===== src/rtl/stream_capture.sv =====
`default_nettype none
// ---------------------------------------------------------------------------
// stream_capture : arm, capture one N_DATA frame from a data_source stream,
//                  flag framing problems, then play the frame back on rd_en.
// Revision       : 1.0
// ---------------------------------------------------------------------------
module stream_capture #(
  parameter int WIDTH    = 32,
  parameter int MWIDTH   = 1,
  parameter int N_DATA   = 16,
  parameter int LOGNDATA = 4
) (
  input  logic                clk,
  input  logic                rst,
  input  logic                arm,
  input  logic                in_nd,
  input  logic [WIDTH-1:0]    in_data,
  input  logic [MWIDTH-1:0]   in_m,
  input  logic                in_first,
  input  logic                in_error,
  input  logic                rd_en,
  output logic [WIDTH-1:0]    rd_data,
  output logic [MWIDTH-1:0]   rd_m,
  output logic                rd_valid,
  output logic                rd_last,
  output logic                done,
  output logic [LOGNDATA:0]   count,
  output logic                sync_error,
  output logic                overflow,
  output logic                up_error
);

  localparam int WORD_W = WIDTH + MWIDTH;
  localparam logic [LOGNDATA:0]   c_full_count = (LOGNDATA+1)'(N_DATA);
  localparam logic [LOGNDATA-1:0] c_last_addr  = LOGNDATA'(N_DATA - 1);

  typedef enum logic [1:0] {
    S_IDLE    = 2'd0,
    S_ARMED   = 2'd1,
    S_CAPTURE = 2'd2,
    S_FULL    = 2'd3
  } state_t;

  state_t              state_q, state_d;
  logic [LOGNDATA:0]   count_q, count_d;
  logic [LOGNDATA-1:0] rd_addr_q, rd_addr_d;
  logic                done_q, done_d;
  logic                sync_error_q, sync_error_d;
  logic                overflow_q, overflow_d;
  logic                up_error_q, up_error_d;
  logic                rd_valid_q, rd_valid_d;
  logic                rd_last_q, rd_last_d;
  logic                mem_we;
  logic                rd_fire;
  logic [WORD_W-1:0]   rd_word_q;
  logic [WORD_W-1:0]   mem [N_DATA];

  always_comb begin
    state_d      = state_q;
    count_d      = count_q;
    rd_addr_d    = rd_addr_q;
    done_d       = done_q;
    sync_error_d = sync_error_q;
    overflow_d   = overflow_q;
    up_error_d   = up_error_q;
    rd_valid_d   = 1'b0;
    rd_last_d    = 1'b0;
    mem_we       = 1'b0;
    rd_fire      = 1'b0;

    if (arm) begin
      state_d      = S_ARMED;
      count_d      = '0;
      rd_addr_d    = '0;
      done_d       = 1'b0;
      sync_error_d = 1'b0;
      overflow_d   = 1'b0;
      up_error_d   = 1'b0;
    end else begin
      if (state_q != S_IDLE && in_error) up_error_d = 1'b1;
      case (state_q)
        S_ARMED: begin
          // Samples ahead of the first-flagged one are silently dropped
          if (in_nd && in_first) begin
            mem_we  = 1'b1;
            count_d = count_q + 1'b1;
            if (count_d == c_full_count) begin
              state_d = S_FULL;
              done_d  = 1'b1;
            end else begin
              state_d = S_CAPTURE;
            end
          end
        end
        S_CAPTURE: begin
          if (in_nd) begin
            mem_we  = 1'b1;
            count_d = count_q + 1'b1;
            if (in_first) sync_error_d = 1'b1;
            if (count_d == c_full_count) begin
              state_d = S_FULL;
              done_d  = 1'b1;
            end
          end
        end
        S_FULL: begin
          if (in_nd) overflow_d = 1'b1;
          if (rd_en) begin
            rd_fire    = 1'b1;
            rd_valid_d = 1'b1;
            rd_addr_d  = rd_addr_q + 1'b1;
            if (rd_addr_q == c_last_addr) begin
              rd_last_d = 1'b1;
              rd_addr_d = '0;
              state_d   = S_IDLE;
              done_d    = 1'b0;
              count_d   = '0;
            end
          end
        end
        default: ;
      endcase
    end
  end

  always_ff @(posedge clk) begin
    if (rst) begin
      state_q      <= S_IDLE;
      count_q      <= '0;
      rd_addr_q    <= '0;
      done_q       <= 1'b0;
      sync_error_q <= 1'b0;
      overflow_q   <= 1'b0;
      up_error_q   <= 1'b0;
      rd_valid_q   <= 1'b0;
      rd_last_q    <= 1'b0;
    end else begin
      state_q      <= state_d;
      count_q      <= count_d;
      rd_addr_q    <= rd_addr_d;
      done_q       <= done_d;
      sync_error_q <= sync_error_d;
      overflow_q   <= overflow_d;
      up_error_q   <= up_error_d;
      rd_valid_q   <= rd_valid_d;
      rd_last_q    <= rd_last_d;
    end
  end

  // Contents are never reset so the array maps onto block RAM
  always_ff @(posedge clk) begin
    if (mem_we) mem[count_q[LOGNDATA-1:0]] <= {in_m, in_data};
  end

  always_ff @(posedge clk) begin
    if (rst)          rd_word_q <= '0;
    else if (rd_fire) rd_word_q <= mem[rd_addr_q];
  end

  assign rd_data    = rd_word_q[WIDTH-1:0];
  assign rd_m       = rd_word_q[WORD_W-1:WIDTH];
  assign rd_valid   = rd_valid_q;
  assign rd_last    = rd_last_q;
  assign done       = done_q;
  assign count      = count_q;
  assign sync_error = sync_error_q;
  assign overflow   = overflow_q;
  assign up_error   = up_error_q;

endmodule
`default_nettype wire


===== config.mk =====
export PLATFORM = ihp-sg13g2
export DESIGN_NAME = stream_capture
export DESIGN_NICKNAME = d
export VERILOG_FILES = /design/src/rtl/stream_capture.sv
export SDC_FILE = /design/constraint.sdc
export NUM_CORES = 1
export LEC_CHECK = 0
export BUFFER_PORTS_ARGS = -buffer_cell sg13g2_buf_4
export CAP_MARGIN = 20
export CELL_PAD_IN_SITES_DETAIL_PLACEMENT = 1
export CELL_PAD_IN_SITES_GLOBAL_PLACEMENT = 1
export CORE_MARGIN = 20
export CORE_UTILIZATION = 39
export CTS_BUF_LIST = sg13g2_buf_16
export CTS_CLUSTER_DIAMETER = 60
export CTS_CLUSTER_SIZE = 7
export DETAILED_ROUTE_END_ITERATION = 8
export PLACE_DENSITY = 0.64
export SKIP_CTS_REPAIR_TIMING = 1
export SLEW_MARGIN = 0
export SYNTH_ARGS = -nofsm -noshare
export SYNTH_HDL_FRONTEND = slang
export SYNTH_SLANG_ARGS = --single-unit

===== constraint.sdc =====
create_clock -name clk -period 1.29 [get_ports clk]
set_input_delay 0.258 -clock clk [delete_from_list [all_inputs] [get_ports clk]]
set_output_delay 0.258 -clock clk [all_outputs]
set_load 0.005 [all_outputs]

# Word-level counts from Yosys, hierarchy flattened
# Memory sizes are Yosys's and may differ from the RTL's. A register that Yosys moved wholly into a read port is not among the register bits.
# Index checks and enable logic that the tools add are counted.
# word_totals
mem_count	1
regBits	17
ram_bits	528
in_bits	40
# op_classes
n_mux	30
eq_ne	15
reduce_logical	13
addsub	2
bitwise_logic	2
# memory_table
memory	words	word_bits	read_ports	rd_clocked_by_memory_dff	write_ports	line	text
mem	16	33	1	1	1	56	logic [WORD_W-1:0] mem [N_DATA];
# ops
cell	n
2-to-1 mux 5 bit	4
2-to-1 mux 1 bit	16
!= test 3 bit (second input constant)	5
one-hot mux 5 bit (3 select lines)	1
AND reduction 6 bit	2
2-to-1 mux 2 bit	5
!= test 2 bit (second input constant)	5
one-hot mux 2 bit (3 select lines)	1
adder 5 x 1 -> 5 bit (second input constant)	1
== test 5 bit (second input constant)	1
AND reduction 5 bit	1
adder 4 x 1 -> 4 bit (second input constant)	1
== test 2 bit (second input constant)	2
== test 4 bit (second input constant)	1
2-to-1 mux 4 bit	1
AND reduction 2 bit	2
nonzero test 4 bit	1
OR reduction 4 bit	1
one-hot mux 1 bit (3 select lines)	1
AND reduction 3 bit	1
nonzero test 3 bit	1
== test 2 x 1 -> 1 bit (second input constant)	1
logical AND 1 bit	2
inverter 1 bit	2
3 further kinds	3

# Depth between registers and ports, before layout
# Gate-level depths: netlist of run 1.
# depth
word_depth	6
ltp_mapped	11

# Worst setup path after synthesis of run 1
# No wires, ideal clock.
# synth_timing
path_kind	register to register
start	register state_q[1]
end	memory mem[1][0] (netlist name)
required_ps	1168
arrival_ps	1229
synth_period_minus_slack_ps	1351
path_slack_ps	-61
setup_ps	122
stages_incl_launch_ff	12
path_buffers	6
path_cell_list	dfrbpq_1 buf_16 nand3b_1 a21oi_2 buf_8 nand2_2 buf_8 buf_16 nor3_2 buf_8 buf_16 mux2_1
# synth_between
elab_chain_cells	5
word_cells_on_any_way	6
cone_classes	2 x eq/ne; 4 x mux
# synth_lines
item	line	text
from (decl)	44	state_t state_q, state_d;
from (signal assigned)	138	state_q <= state_d;
== test 2 bit or == test 2 x 1 -> 1 bit (tied branches)	81	case (state_q)
one-hot mux 1 bit (2 select lines) (*)	81	
2-to-1 mux 1 bit (*)	71	if (arm) begin
2-to-1 mux 1 bit (*)	152	if (mem_we) mem[count_q[LOGNDATA-1:0]] <= {in_m, in_data};
2-to-1 mux 1 bit (not written as such) (*)	152	
to (decl)	56	
# Mark *: on every way between the ends. The rest lies on a longest branch, timed or not.

# Final worst setup path of run 1
# layout_timing
start	register state_q[1]
end	memory mem[8][11] (netlist name)
# Same word-level chain as after synthesis.

==> results of run 1 <==
==> state kept, by name, summed over array words and instances (netlist names) <==
name and flops:
rd_addr_q 4, overflow 1, rd_word_q 33, rd_last 1, mem 528, done 1
state_q 2, rd_valid 1, sync_error 1, up_error 1, count 5
==> power breakdown <==
part / switching (W) / internal [W]
registers: 0.000315 / 0.0254
clock network: 0.00613 / 0.0130
logic: 0.000742 / 0.00102
total: 0.00719 / 0.0394
==> area by class of cell <==
class / count / area (um2)
Clock inverter: 31 / 221.4
Fill cell: 7148 / 61200
Timing Repair Buffer: 449 / 8228
Tie cell: 578 / 4195
Sequential cell: 578 / 28320
Clock buffer: 115 / 5216
Inverter: 8 / 50.80
Multi-Input combinational cell: 913 / 17440
==> synthesized netlist by cell type (all sizes together) <==
cell type    n
mux2       563
and3         2
xor2         5
nor2        15
nor2b       29
nor4         4
xnor2        1
and2         1
or2          3
dfrbpq     578
a22oi       41
a221oi       1
nand2       16
nand3        3
a21oi       36
nand3b       2
buf        201
tiehi        1
nand2b      10
o21ai       32
nand4        2
mux4       130
or3          1
inv          8
nor3        16
==> kinds of logic after synthesis <==
family	Yosys count	synth area share, %
compound gates	110	2.191
xor+xnor	6	0.1764
buf+inv	209	7.371
flops	578	57.35
mux	693	30.72
other cells	1	0.01470
simple gates	104	2.183
==> tightest hold or removal path, stage by stage <==
cell and delay (ps):
sg13g2_buf_4 60, sg13g2_o21ai_1 40, sg13g2_a21oi_1 50
==> per-stage QoR <==
stage               util (%)  total power, W  setup TNS (ps)  hold WS [ps]  setup slack [ps]
global route           50.99         0.04777          -72550         37.06            -224.5
detailed placement     45.26         0.02756         -101400         287.7            -334.3
finish                 50.99         0.04661          -24180         103.6            -134.1
floorplan                  -         0.02708           -7073         275.1            -27.45
CTS                    49.62         0.04675          -46990         43.32            -333.1
global placement       45.26         0.02749          -87440         284.0            -265.0
==> worst max-delay path by stage <==
| stage | startpoint | to | slack, ps | cells after the start |
|---|---|---|---|---|
| 2_1_floorplan | state_q[1] | mem[5][10] | -30 | 11 |
| 3_3_place_gp | in_first | mem[11][21] | -260 | 10 |
| 3_5_place_dp | rd_addr_q[1] | rd_word_q[12] | -330 | 7 |
| 4_1_cts | rd_addr_q[1] | rd_word_q[19] | -330 | 8 |
| 5_1_grt | state_q[1] | mem[8][18] | -220 | 10 |
| 6_report | state_q[1] | mem[8][11] | -130 | 10 |
==> layer usage <==
layer | vias to the layer above | track usage (%)
Metal2 | 7173 | 19.82
Metal1 | 8177 | -
Metal3 | 67 | 13.06
Metal5 | - | 0
Metal4 | 0 | 0
==> impl_results.md, run 1 <==
* Layout net count at 2677
* Via density at 5.770
* CP Launch Type: flop
* TritonCTS Buffers at 109
* Largest voltage drop on the vdd net at 27430 uV
* Synthesized cell area at 0.04938 mm2
* Post-place instance area at 0.05652 mm2
* Synthesis Warnings at 1
* Initial antenna violation count at 0
* Number of buffers on the longest clock path at 3
* Max Fclk at 702.2 MHz
* Top Ports at 84
* Placeable core region at 0.1249 mm2
* Top routing layer used: Metal4
* Global-route total usage across every layer at 8.064%
* Top cells by area in the synthesized netlist: sg13g2_dfrbpq_1 57%, sg13g2_mux2_1 21%, sg13g2_mux4_1 10%
* Master cell of the clock root buffer: sg13g2_buf_16
* Number of global-route vias before repair at 17580
* Residual antenna-violating net count after detailed routing at 0
* Critical Path RT at 1520 ps
* Type of element capturing the critical path: flop
* Flop and latch count out of synthesis at 578
* Final min period at 1424 ps
* Count of buffer and inverter cells on the critical path at 5
* Final hold violations at 0
* Largest area contributor in the netlist: sg13g2_dfrbpq_1
* Count of final setup violators at 460
* Number of optimization iterations in the first detailed-route pass at 4
* Worst reg2reg endpoint: mem[8][11]
* Final routed wire length divided by cell count at 36.46 um
* Number of non-filler instances in the completed layout at 2672
* Hold path start: in_error
* Iter 0 DRT Violations at 502
* Sequential share of the synthesized area at 57.35%
* Depth of the worst hold-timing path at 3
* Wire length on Metal2 at 54020 um
* Data arrival time of the worst path at 1650 ps
* Overall die area at 0.1567 mm2
* Clock tree from TritonCTS: done
* Count of input and output buffers at 83
* Skew-Pair Late Insertion Delay at 340 ps
* Status: finished, violations left
* Slew of the pin with the lowest slew margin at 250.9 ps
* Max_cap viols at 0
* Wire length of the first global-routing pass at 143200 um
* Post-Syn Instances at 1701
* Maximum number of pins on one net before global-route repair at 17
* Crit Path Class: reg -> reg
* Final critical-path setup slack at -134.1 ps
* Master of the slowest instance on the critical path: sg13g2_dfrbpq_2
* CTS Sinks at 578
* Relative slew margins at 89.99%
* Cell count after placement at 2475
* Worst-path cell chain: nand3b_1 > a21oi_2 > nand2_2 > buf_8 > buf_1 > nor4_2 > buf_2 > buf_2 > buf_16 > mux2_1
* Number of placement rows at 93
* Maximum cell stage delay along the critical path at 190 ps
* Startpoint of the worst-slack reg-to-reg timing path: state_q[1]
* Sum of routed wire length over all layers at 97430 um
* CTS clock-pin slew for the worst setup and hold paths at 20 ps
* Number of max-fanout violations in the final report at 1
* Unrepaired setup endpoints after global routing: yes
* Violations in the final reports: max-fanout violations, negative setup slack
* Detailed placer's ending HPWL at 71670 um
* Distinct cell type count of the synthesized netlist at 38
* Sum of Metal4 wire segment lengths after detailed routing at 509 um
* Residual DRC count at 0
* Worst Hold Path EP: up_error
* Fraction of synthesized cell area taken by the top area cell type at 57.35%
* Starting utilization of the core area at 39.55%
* Number of antenna repair diodes at 0
* R2r setup slk at -130 ps
* Non-Filler Cell Area, Final at 0.06367 mm2
* Length of routed Metal3 wiring at 42900 um
* Critical path peak fanout at 8
* Share of the cycle needed by the critical path after routing at 110.4%
* Sum of overflow across all layers after global routing at 0
* Number of tapcells at 0
* Gpl congestion at 0.4646
* Total via count after detailed routing at 15420
* Power per cell area at 732.0 mW/mm2
* Worst Clk Skew at 8.719 ps
* Layout Area Growth over Synthesis at 28.94%
* Layout cell share with drive strength beyond 1 at 17.03%
* Leading cell types in the layout, fill and taps excluded: 578 x sg13g2_tiehi, 575 x sg13g2_dfrbpq_1, 563 x sg13g2_mux2_1, 187 x sg13g2_buf_16, 160 x sg13g2_buf_1
* Pleak at 4202 nW
* Most common cell after layout, fill and taps aside: sg13g2_tiehi
* Top cell by count, worst path: sg13g2_buf_2
* Die outline width at 395.8 um
* FF-to-FF path depth at 10
* Number of pins with negative max-slew slack in the final report at 0
* Synthesized area divided by synthesized cell count at 29.03 um2
* Class of the tightest hold or removal check: in -> reg
* Largest delay contributor family on the critical path: buffers and inverters
* H-tree depth reported by CTS at 4
* Die Height at 395.8 um
Note: power is estimated with default switching activity, not from simulation.
==> run 2: changes to the inputs <==
--- a/config.mk
+++ b/config.mk
@@ -6,9 +6,9 @@
 export NUM_CORES = 1
 export LEC_CHECK = 0
 export BUFFER_PORTS_ARGS = -buffer_cell sg13g2_buf_4
-export CAP_MARGIN = 20
 export CELL_PAD_IN_SITES_DETAIL_PLACEMENT = 1
 export CELL_PAD_IN_SITES_GLOBAL_PLACEMENT = 1
+export CORE_ASPECT_RATIO = 0.6
 export CORE_MARGIN = 20
 export CORE_UTILIZATION = 39
 export CTS_BUF_LIST = sg13g2_buf_16
==> run 2 against run 1 <==
Compared with the run above: the flow still finishes with violations (max-fanout violations, negative setup slack); clock-buffer cell count shrank 2; critical path type unchanged; combinational power barely moved; fmax grew 2.4%; register-to-register slack better by 30 ps; worst setup slack improved by 34 ps; worst hold slack hardly changed; critical path depth shrank 1; total power down 1.0%; non-clock buffer count down 3; clock power is 3% lower.
==> impl_results.md, run 2 (synthesis results as in run 1) <==
* Status: finished, violations left
* Violations in the final reports: max-fanout violations, negative setup slack
* Slew of the pin with the lowest slew margin at 231.7 ps
* Comb pwr share at 3.9%
* Number of max-fanout violations in the final report at 1
* Largest voltage drop on the vdd net at 13900 uV
* Relative slew margins at 90.76%
* Class of the tightest hold or removal check: in -> reg
* Leading cell types in the layout, fill and taps excluded: 578 x sg13g2_tiehi, 576 x sg13g2_dfrbpq_1, 562 x sg13g2_mux2_1, 166 x sg13g2_buf_16, 151 x sg13g2_buf_1
* Post-layout util at 50.37%
* Layout cell share with drive strength beyond 1 at 16.87%
* Sum of overflow across all layers after global routing at 0
* Die Height at 315.6 um
* Final critical-path setup slack at -100.6 ps
* CTS Sinks at 578
* Number of antenna repair diodes at 0
* Placeable core region at 0.1249 mm2
* Sum of routed wire length over all layers at 97770 um
* Max reg flops at 528
* Residual DRC count at 0
* Maximum number of pins on one net before global-route repair at 17
* Number of global-route vias before repair at 17730
* Critical Path RT at 1510 ps
* Internal Power at 0.03910 W
* TritonCTS Buffers at 101
* CP Launch Type: flop
* Data arrival time of the worst path at 1610 ps
* Count of input and output buffers at 83
* Net switching power at 0.007035 W
* Layout net count at 2666
* Count of final setup violators at 489
* Switching share of power at 15.25%
* Max_cap viols at 0
* Master cell of the clock root buffer: sg13g2_buf_16
* Wire length of the first global-routing pass at 144200 um
* Number of tapcells at 0
* Crit Path Class: reg -> reg
* Iter 0 DRT Violations at 484
* Number of pins with negative max-slew slack in the final report at 0
* Fraction of power consumed by sequential logic at 55.6%
* Detailed placer's ending HPWL at 71880 um
* Starting utilization of the core area at 39.54%
* Via density at 5.815
* Die outline width at 499.4 um
* Critical path peak fanout at 8
* Gpl congestion at 0.4623
* Most common cell after layout, fill and taps aside: sg13g2_tiehi
* Final min period at 1391 ps
* Sum of Metal4 wire segment lengths after detailed routing at 392 um
* Number of placement rows at 72
* Top Ports at 84
* Overall die area at 0.1576 mm2
* Worst Clk Skew at 8.588 ps
* Share of the cycle needed by the critical path after routing at 107.8%
* Skew-Pair Late Insertion Delay at 340 ps
* Number of buffers on the longest clock path at 3
* Final routed wire length divided by cell count at 36.98 um
* Accumulated negative setup slack at -22300 ps
* Wire length on Metal2 at 50400 um
* Length of routed Metal3 wiring at 46970 um
* Unrepaired setup endpoints after global routing: yes
* Clk network pwr share at 40.5%
* Global-route total usage across every layer at 7.985%
* Max Fclk at 719.1 MHz
* Total via count after detailed routing at 15370
* H-tree depth reported by CTS at 4
* Number of optimization iterations in the first detailed-route pass at 4
* Pleak at 4231 nW
* Final hold violations at 0
* Initial antenna violation count at 0
* Residual antenna-violating net count after detailed routing at 0
* Type of element capturing the critical path: flop
* Clock tree from TritonCTS: done
* Fill count at 7176
* Layout Area Growth over Synthesis at 27.39%
* CTS clock-pin slew for the worst setup and hold paths at 20 ps
* Power per cell area at 733.5 mW/mm2
[run 2: cell types whose count changed in the layout (fill, tap and decap cells not counted), moves of 2 or more]
cell / before / now
sg13g2_inv_1: 22 / 11
sg13g2_inv_2: 9 / 2
sg13g2_a21oi_2: 1 / 3
sg13g2_buf_16: 187 / 166
sg13g2_buf_2: 27 / 38
sg13g2_inv_4: 8 / 3
sg13g2_buf_1: 160 / 151
sg13g2_buf_8: 88 / 100
sg13g2_a21oi_1: 35 / 33
[run 2: routing by layer]
layer | up-vias | part of all wire [%] | global-route usage, %
Metal5 | - | 0.0041 | 0
Metal4 | 2 | 0.40 | 0.01600
Metal3 | 71 | 48 | 14.15
Metal2 | 7181 | 52 | 18.14
Metal1 | 8120 | - | -
[run 2: layout make-up]
class,instances,area (um2),area share (%)
Clock inverter,8,56.25,0.08941
Sequential cell,578,28320,45.02
Inverter,8,50.80,0.08076
Tie cell,578,4195,6.669
Timing Repair Buffer,446,7715,12.26
Clock buffer,113,5126,8.148
Multi-Input combinational cell,913,17440,27.73
[run 2: per-stage QoR]
step	cell area [um2]	setup slack (ps)	std cells	total power (W)	hold WS, ps
2_1_floorplan	53570	-27.45	2278	0.02708	275.1
3_3_place_gp	56230	-264.8	2479	0.02751	286.2
3_5_place_dp	56230	-275.9	2479	0.02758	294.4
4_1_cts	61410	-197.3	2600	0.04629	-17.34
5_1_grt	62910	-192.5	2644	0.04727	31.60
6_report	62910	-100.6	2644	0.04614	103.7
[run 2: critical path: stages, from the launching register on]
cell             delay (ps)
sg13g2_dfrbpq_2         190
sg13g2_nand3b_1         130
sg13g2_a21oi_2          100
sg13g2_nand2_2          130
sg13g2_buf_8            120
sg13g2_nor3_2           150
sg13g2_buf_2            130
sg13g2_buf_8             80
sg13g2_buf_16            80
sg13g2_mux2_1           150
[run 2: final timing paths]
kind,start,end,slack [ps],cells past startpoint
hold reg to reg,done,done,290,2
setup / recovery,state_q[1],mem[5][24],-100,9
hold / removal,in_error,up_error,100,3
setup reg to reg,state_q[1],mem[5][24],-100,9
[run 2: power groups by stage]
| stage | logic (W) | clock network (W) | registers, W |
|---|---|---|---|
| after global placement | 0.00169 | 0 | 0.0258 |
| final | 0.00179 | 0.0187 | 0.0257 |
| after global routing | 0.00198 | 0.0196 | 0.0257 |
| after CTS | 0.00175 | 0.0189 | 0.0257 |
| after floorplan | 0.00136 | 0 | 0.0257 |
| after detailed placement | 0.00173 | 0 | 0.0258 |
==> run 3: changes to the inputs <==
--- a/config.mk
+++ b/config.mk
@@ -10,12 +10,13 @@
 export CELL_PAD_IN_SITES_GLOBAL_PLACEMENT = 1
 export CORE_ASPECT_RATIO = 0.6
 export CORE_MARGIN = 20
-export CORE_UTILIZATION = 39
+export CORE_UTILIZATION = 40
 export CTS_BUF_LIST = sg13g2_buf_16
 export CTS_CLUSTER_DIAMETER = 60
-export CTS_CLUSTER_SIZE = 7
+export CTS_CLUSTER_SIZE = 8
 export DETAILED_ROUTE_END_ITERATION = 8
-export PLACE_DENSITY = 0.64
+export PLACE_DENSITY = 0.65
+export RECOVER_POWER = 100
 export SKIP_CTS_REPAIR_TIMING = 1
 export SLEW_MARGIN = 0
 export SYNTH_ARGS = -nofsm -noshare
==> run 3 against run 2 <==
Compared with the run above: the run still ends with max-fanout violations, negative setup slack unresolved; total power decreased by 4.3%; clock skew decreased by 1.2 ps; first-iteration DRC count decreased by 0.62%; register-to-register slack about the same; die area decreased by 2.2%; largest cell class unchanged; largest power group unchanged; highest routed layer is now Metal4.
==> impl_results.md, run 3 (synthesis results as in run 1) <==
* Status: finished, violations left
* Violations in the final reports: max-fanout violations, negative setup slack
* Residual DRC count at 0
* CTS Sinks at 578
* Leading cell types in the layout, fill and taps excluded: 578 x sg13g2_tiehi, 577 x sg13g2_dfrbpq_1, 563 x sg13g2_mux2_1, 159 x sg13g2_buf_1, 150 x sg13g2_buf_16
* Via density at 5.863
* H-tree depth reported by CTS at 4
* Maximum number of pins on one net before global-route repair at 17
* Crit Path Class: reg -> reg
* Sum of routed wire length over all layers at 98680 um
* Data arrival time of the worst path at 1600 ps
* Max_cap viols at 0
* Class of the tightest hold or removal check: in -> reg
* Final critical-path setup slack at -101.3 ps
* Top Ports at 84
* Critical Path RT at 1500 ps
* Depth of the worst hold-timing path at 3
* Fill count at 6965
* Relative slew margins at 90.18%
* Number of global-route vias before repair at 17580
* Worst setup slack before clock tree synthesis at -242.3 ps
* TritonCTS Buffers at 92
* Startpoint of the worst-slack reg-to-reg timing path: state_q[1]
* R2r setup slk at -100 ps
* Layout Area Growth over Synthesis at 25.68%
* Number of placement rows at 71
* Master cell of the clock root buffer: sg13g2_buf_16
* Most common cell after layout, fill and taps aside: sg13g2_tiehi
* Largest delay contributor family on the critical path: buffers and inverters
* Largest voltage drop on the vdd net at 12530 uV
* Number of pins with negative max-slew slack in the final report at 0
* Master of the slowest instance on the critical path: sg13g2_dfrbpq_2
* Gpl congestion at 0.4607
* Final min period at 1391 ps
* Starting utilization of the core area at 40.60%
* Overall die area at 0.1541 mm2
* Sequential cell area at 0.02832 mm2
* Power per cell area at 711.2 mW/mm2
* Detailed placer's ending HPWL at 72590 um
* Count of final setup violators at 421
* Number of tapcells at 0
* Pleak at 4052 nW
* Number of optimization iterations in the first detailed-route pass at 4
* Unrepaired setup endpoints after global routing: yes
* Worst reg2reg endpoint: mem[3][13]
* Hold path start: in_error
* Post-Route Hold Slack at 106.1 ps
* Total power draw at 0.04414 W
* Worst Hold Path EP: up_error
* Maximum cell stage delay along the critical path at 190 ps
* Number of non-filler instances in the completed layout at 2627
* Number of max-fanout violations in the final report at 1
* FF-to-FF path depth at 10
* Residual antenna-violating net count after detailed routing at 0
* Max Fclk at 718.8 MHz
* Total via count after detailed routing at 15400
* CTS clock-pin slew for the worst setup and hold paths at 20 ps
* Multi-input combinational cell area at 0.01743 mm2
* Iter 0 DRT Violations at 481
* Number of buffers on the longest clock path at 3
* Wire length of the first global-routing pass at 143900 um
* Initial antenna violation count at 2
* CP Launch Type: flop
* Skew-Pair Late Insertion Delay at 330 ps
* Placeable core region at 0.1216 mm2
* Critical path peak fanout at 8
* Max reg flops at 528
* Clock tree from TritonCTS: done
* Layout cell share with drive strength beyond 1 at 14.50%
* Count of input and output buffers at 83
* Cell count after placement at 2462
* Final routed wire length divided by cell count at 37.56 um
* Layout net count at 2656
* Type of element capturing the critical path: flop
* Die outline width at 493.6 um
* Sum of overflow across all layers after global routing at 0
* Share of the cycle needed by the critical path after routing at 107.9%
* Worst Clk Skew at 7.423 ps
* Worst-path cell chain: buf_2 > nand2b_2 > a21oi_2 > nand2_2 > buf_8 > nor3_2 > buf_2 > buf_16 > buf_16 > mux2_1
* Global-route total usage across every layer at 8.164%
* Die Height at 312.2 um
* Final hold violations at 0
* Number of antenna repair diodes at 0
* Count of buffer and inverter cells on the critical path at 5
* Slew of the pin with the lowest slew margin at 246.2 ps
-- run 3: changes by cell type in the layout (fill, tap and decap cells not counted), moves of 2 or more --
cell,before,now
sg13g2_buf_1,151,159
sg13g2_buf_16,166,150
sg13g2_buf_4,103,62
sg13g2_buf_8,100,95
sg13g2_dlygate4sd2_1,0,38
sg13g2_inv_1,11,8
sg13g2_inv_2,2,4
sg13g2_nor2_1,11,13
sg13g2_nor2_2,4,2
-- run 3: how the worst max path moves through the flow --
stage	endpoint	slack (ps)	from	cells after the start
2_1_floorplan	mem[5][10]	-30	state_q[1]	11
3_3_place_gp	mem[3][19]	-280	in_first	9
3_5_place_dp	mem[3][15]	-240	in_first	9
4_1_cts	mem[2][21]	-170	state_q[0]	8
5_1_grt	mem[3][13]	-230	state_q[1]	10
6_report	mem[3][13]	-100	state_q[1]	10
-- run 3: layout make-up --
| type | count | area share (%) |
|---|---|---|
| repair buffers | 445 | 12.19 |
| clock buffers | 98 | 7.163 |
| clock inverters | 7 | 0.08771 |
| flip-flops and latches | 578 | 45.63 |
| inverters | 8 | 0.08186 |
| multi-input cells | 913 | 28.09 |
| tie cells | 578 | 6.760 |
-- run 3: worst register-to-register path: cells and delay by family, from the launching register on --
kind | cells | stage delay, ps
buffers and inverters | 5 | 510
AND/OR/NAND/NOR | 3 | 310
flip-flops | 1 | 190
multiplexers | 1 | 170
AO/OA/AOI/OAI | 1 | 90
-- run 3: metrics by stage --
step / util, % / TNS [ps] / instance area [um2]
after global placement: 46.23 / -99080 / 56220
after global routing: 51.03 / -67380 / 62060
after floorplan: - / -7073 / 53570
after detailed placement: 46.23 / -87250 / 56220
final: 51.03 / -19250 / 62060
after CTS: 49.93 / -38820 / 60720
-- run 3: metal layers --
metal,wire (um),vias up,share of wire [%],track usage (%)
Metal4,388,0,0.39,0.01350
Metal2,51230,7244,52,18.39
Metal1,-,8090,-,-
Metal5,0,-,0,0
Metal3,47070,69,48,14.57
-- run 3: power by group --
part | switching, W | internal [W]
combinational | 0.000743 | 0.00101
sequential | 0.000327 | 0.0254
clock | 0.00565 | 0.0111
total | 0.00672 | 0.0374
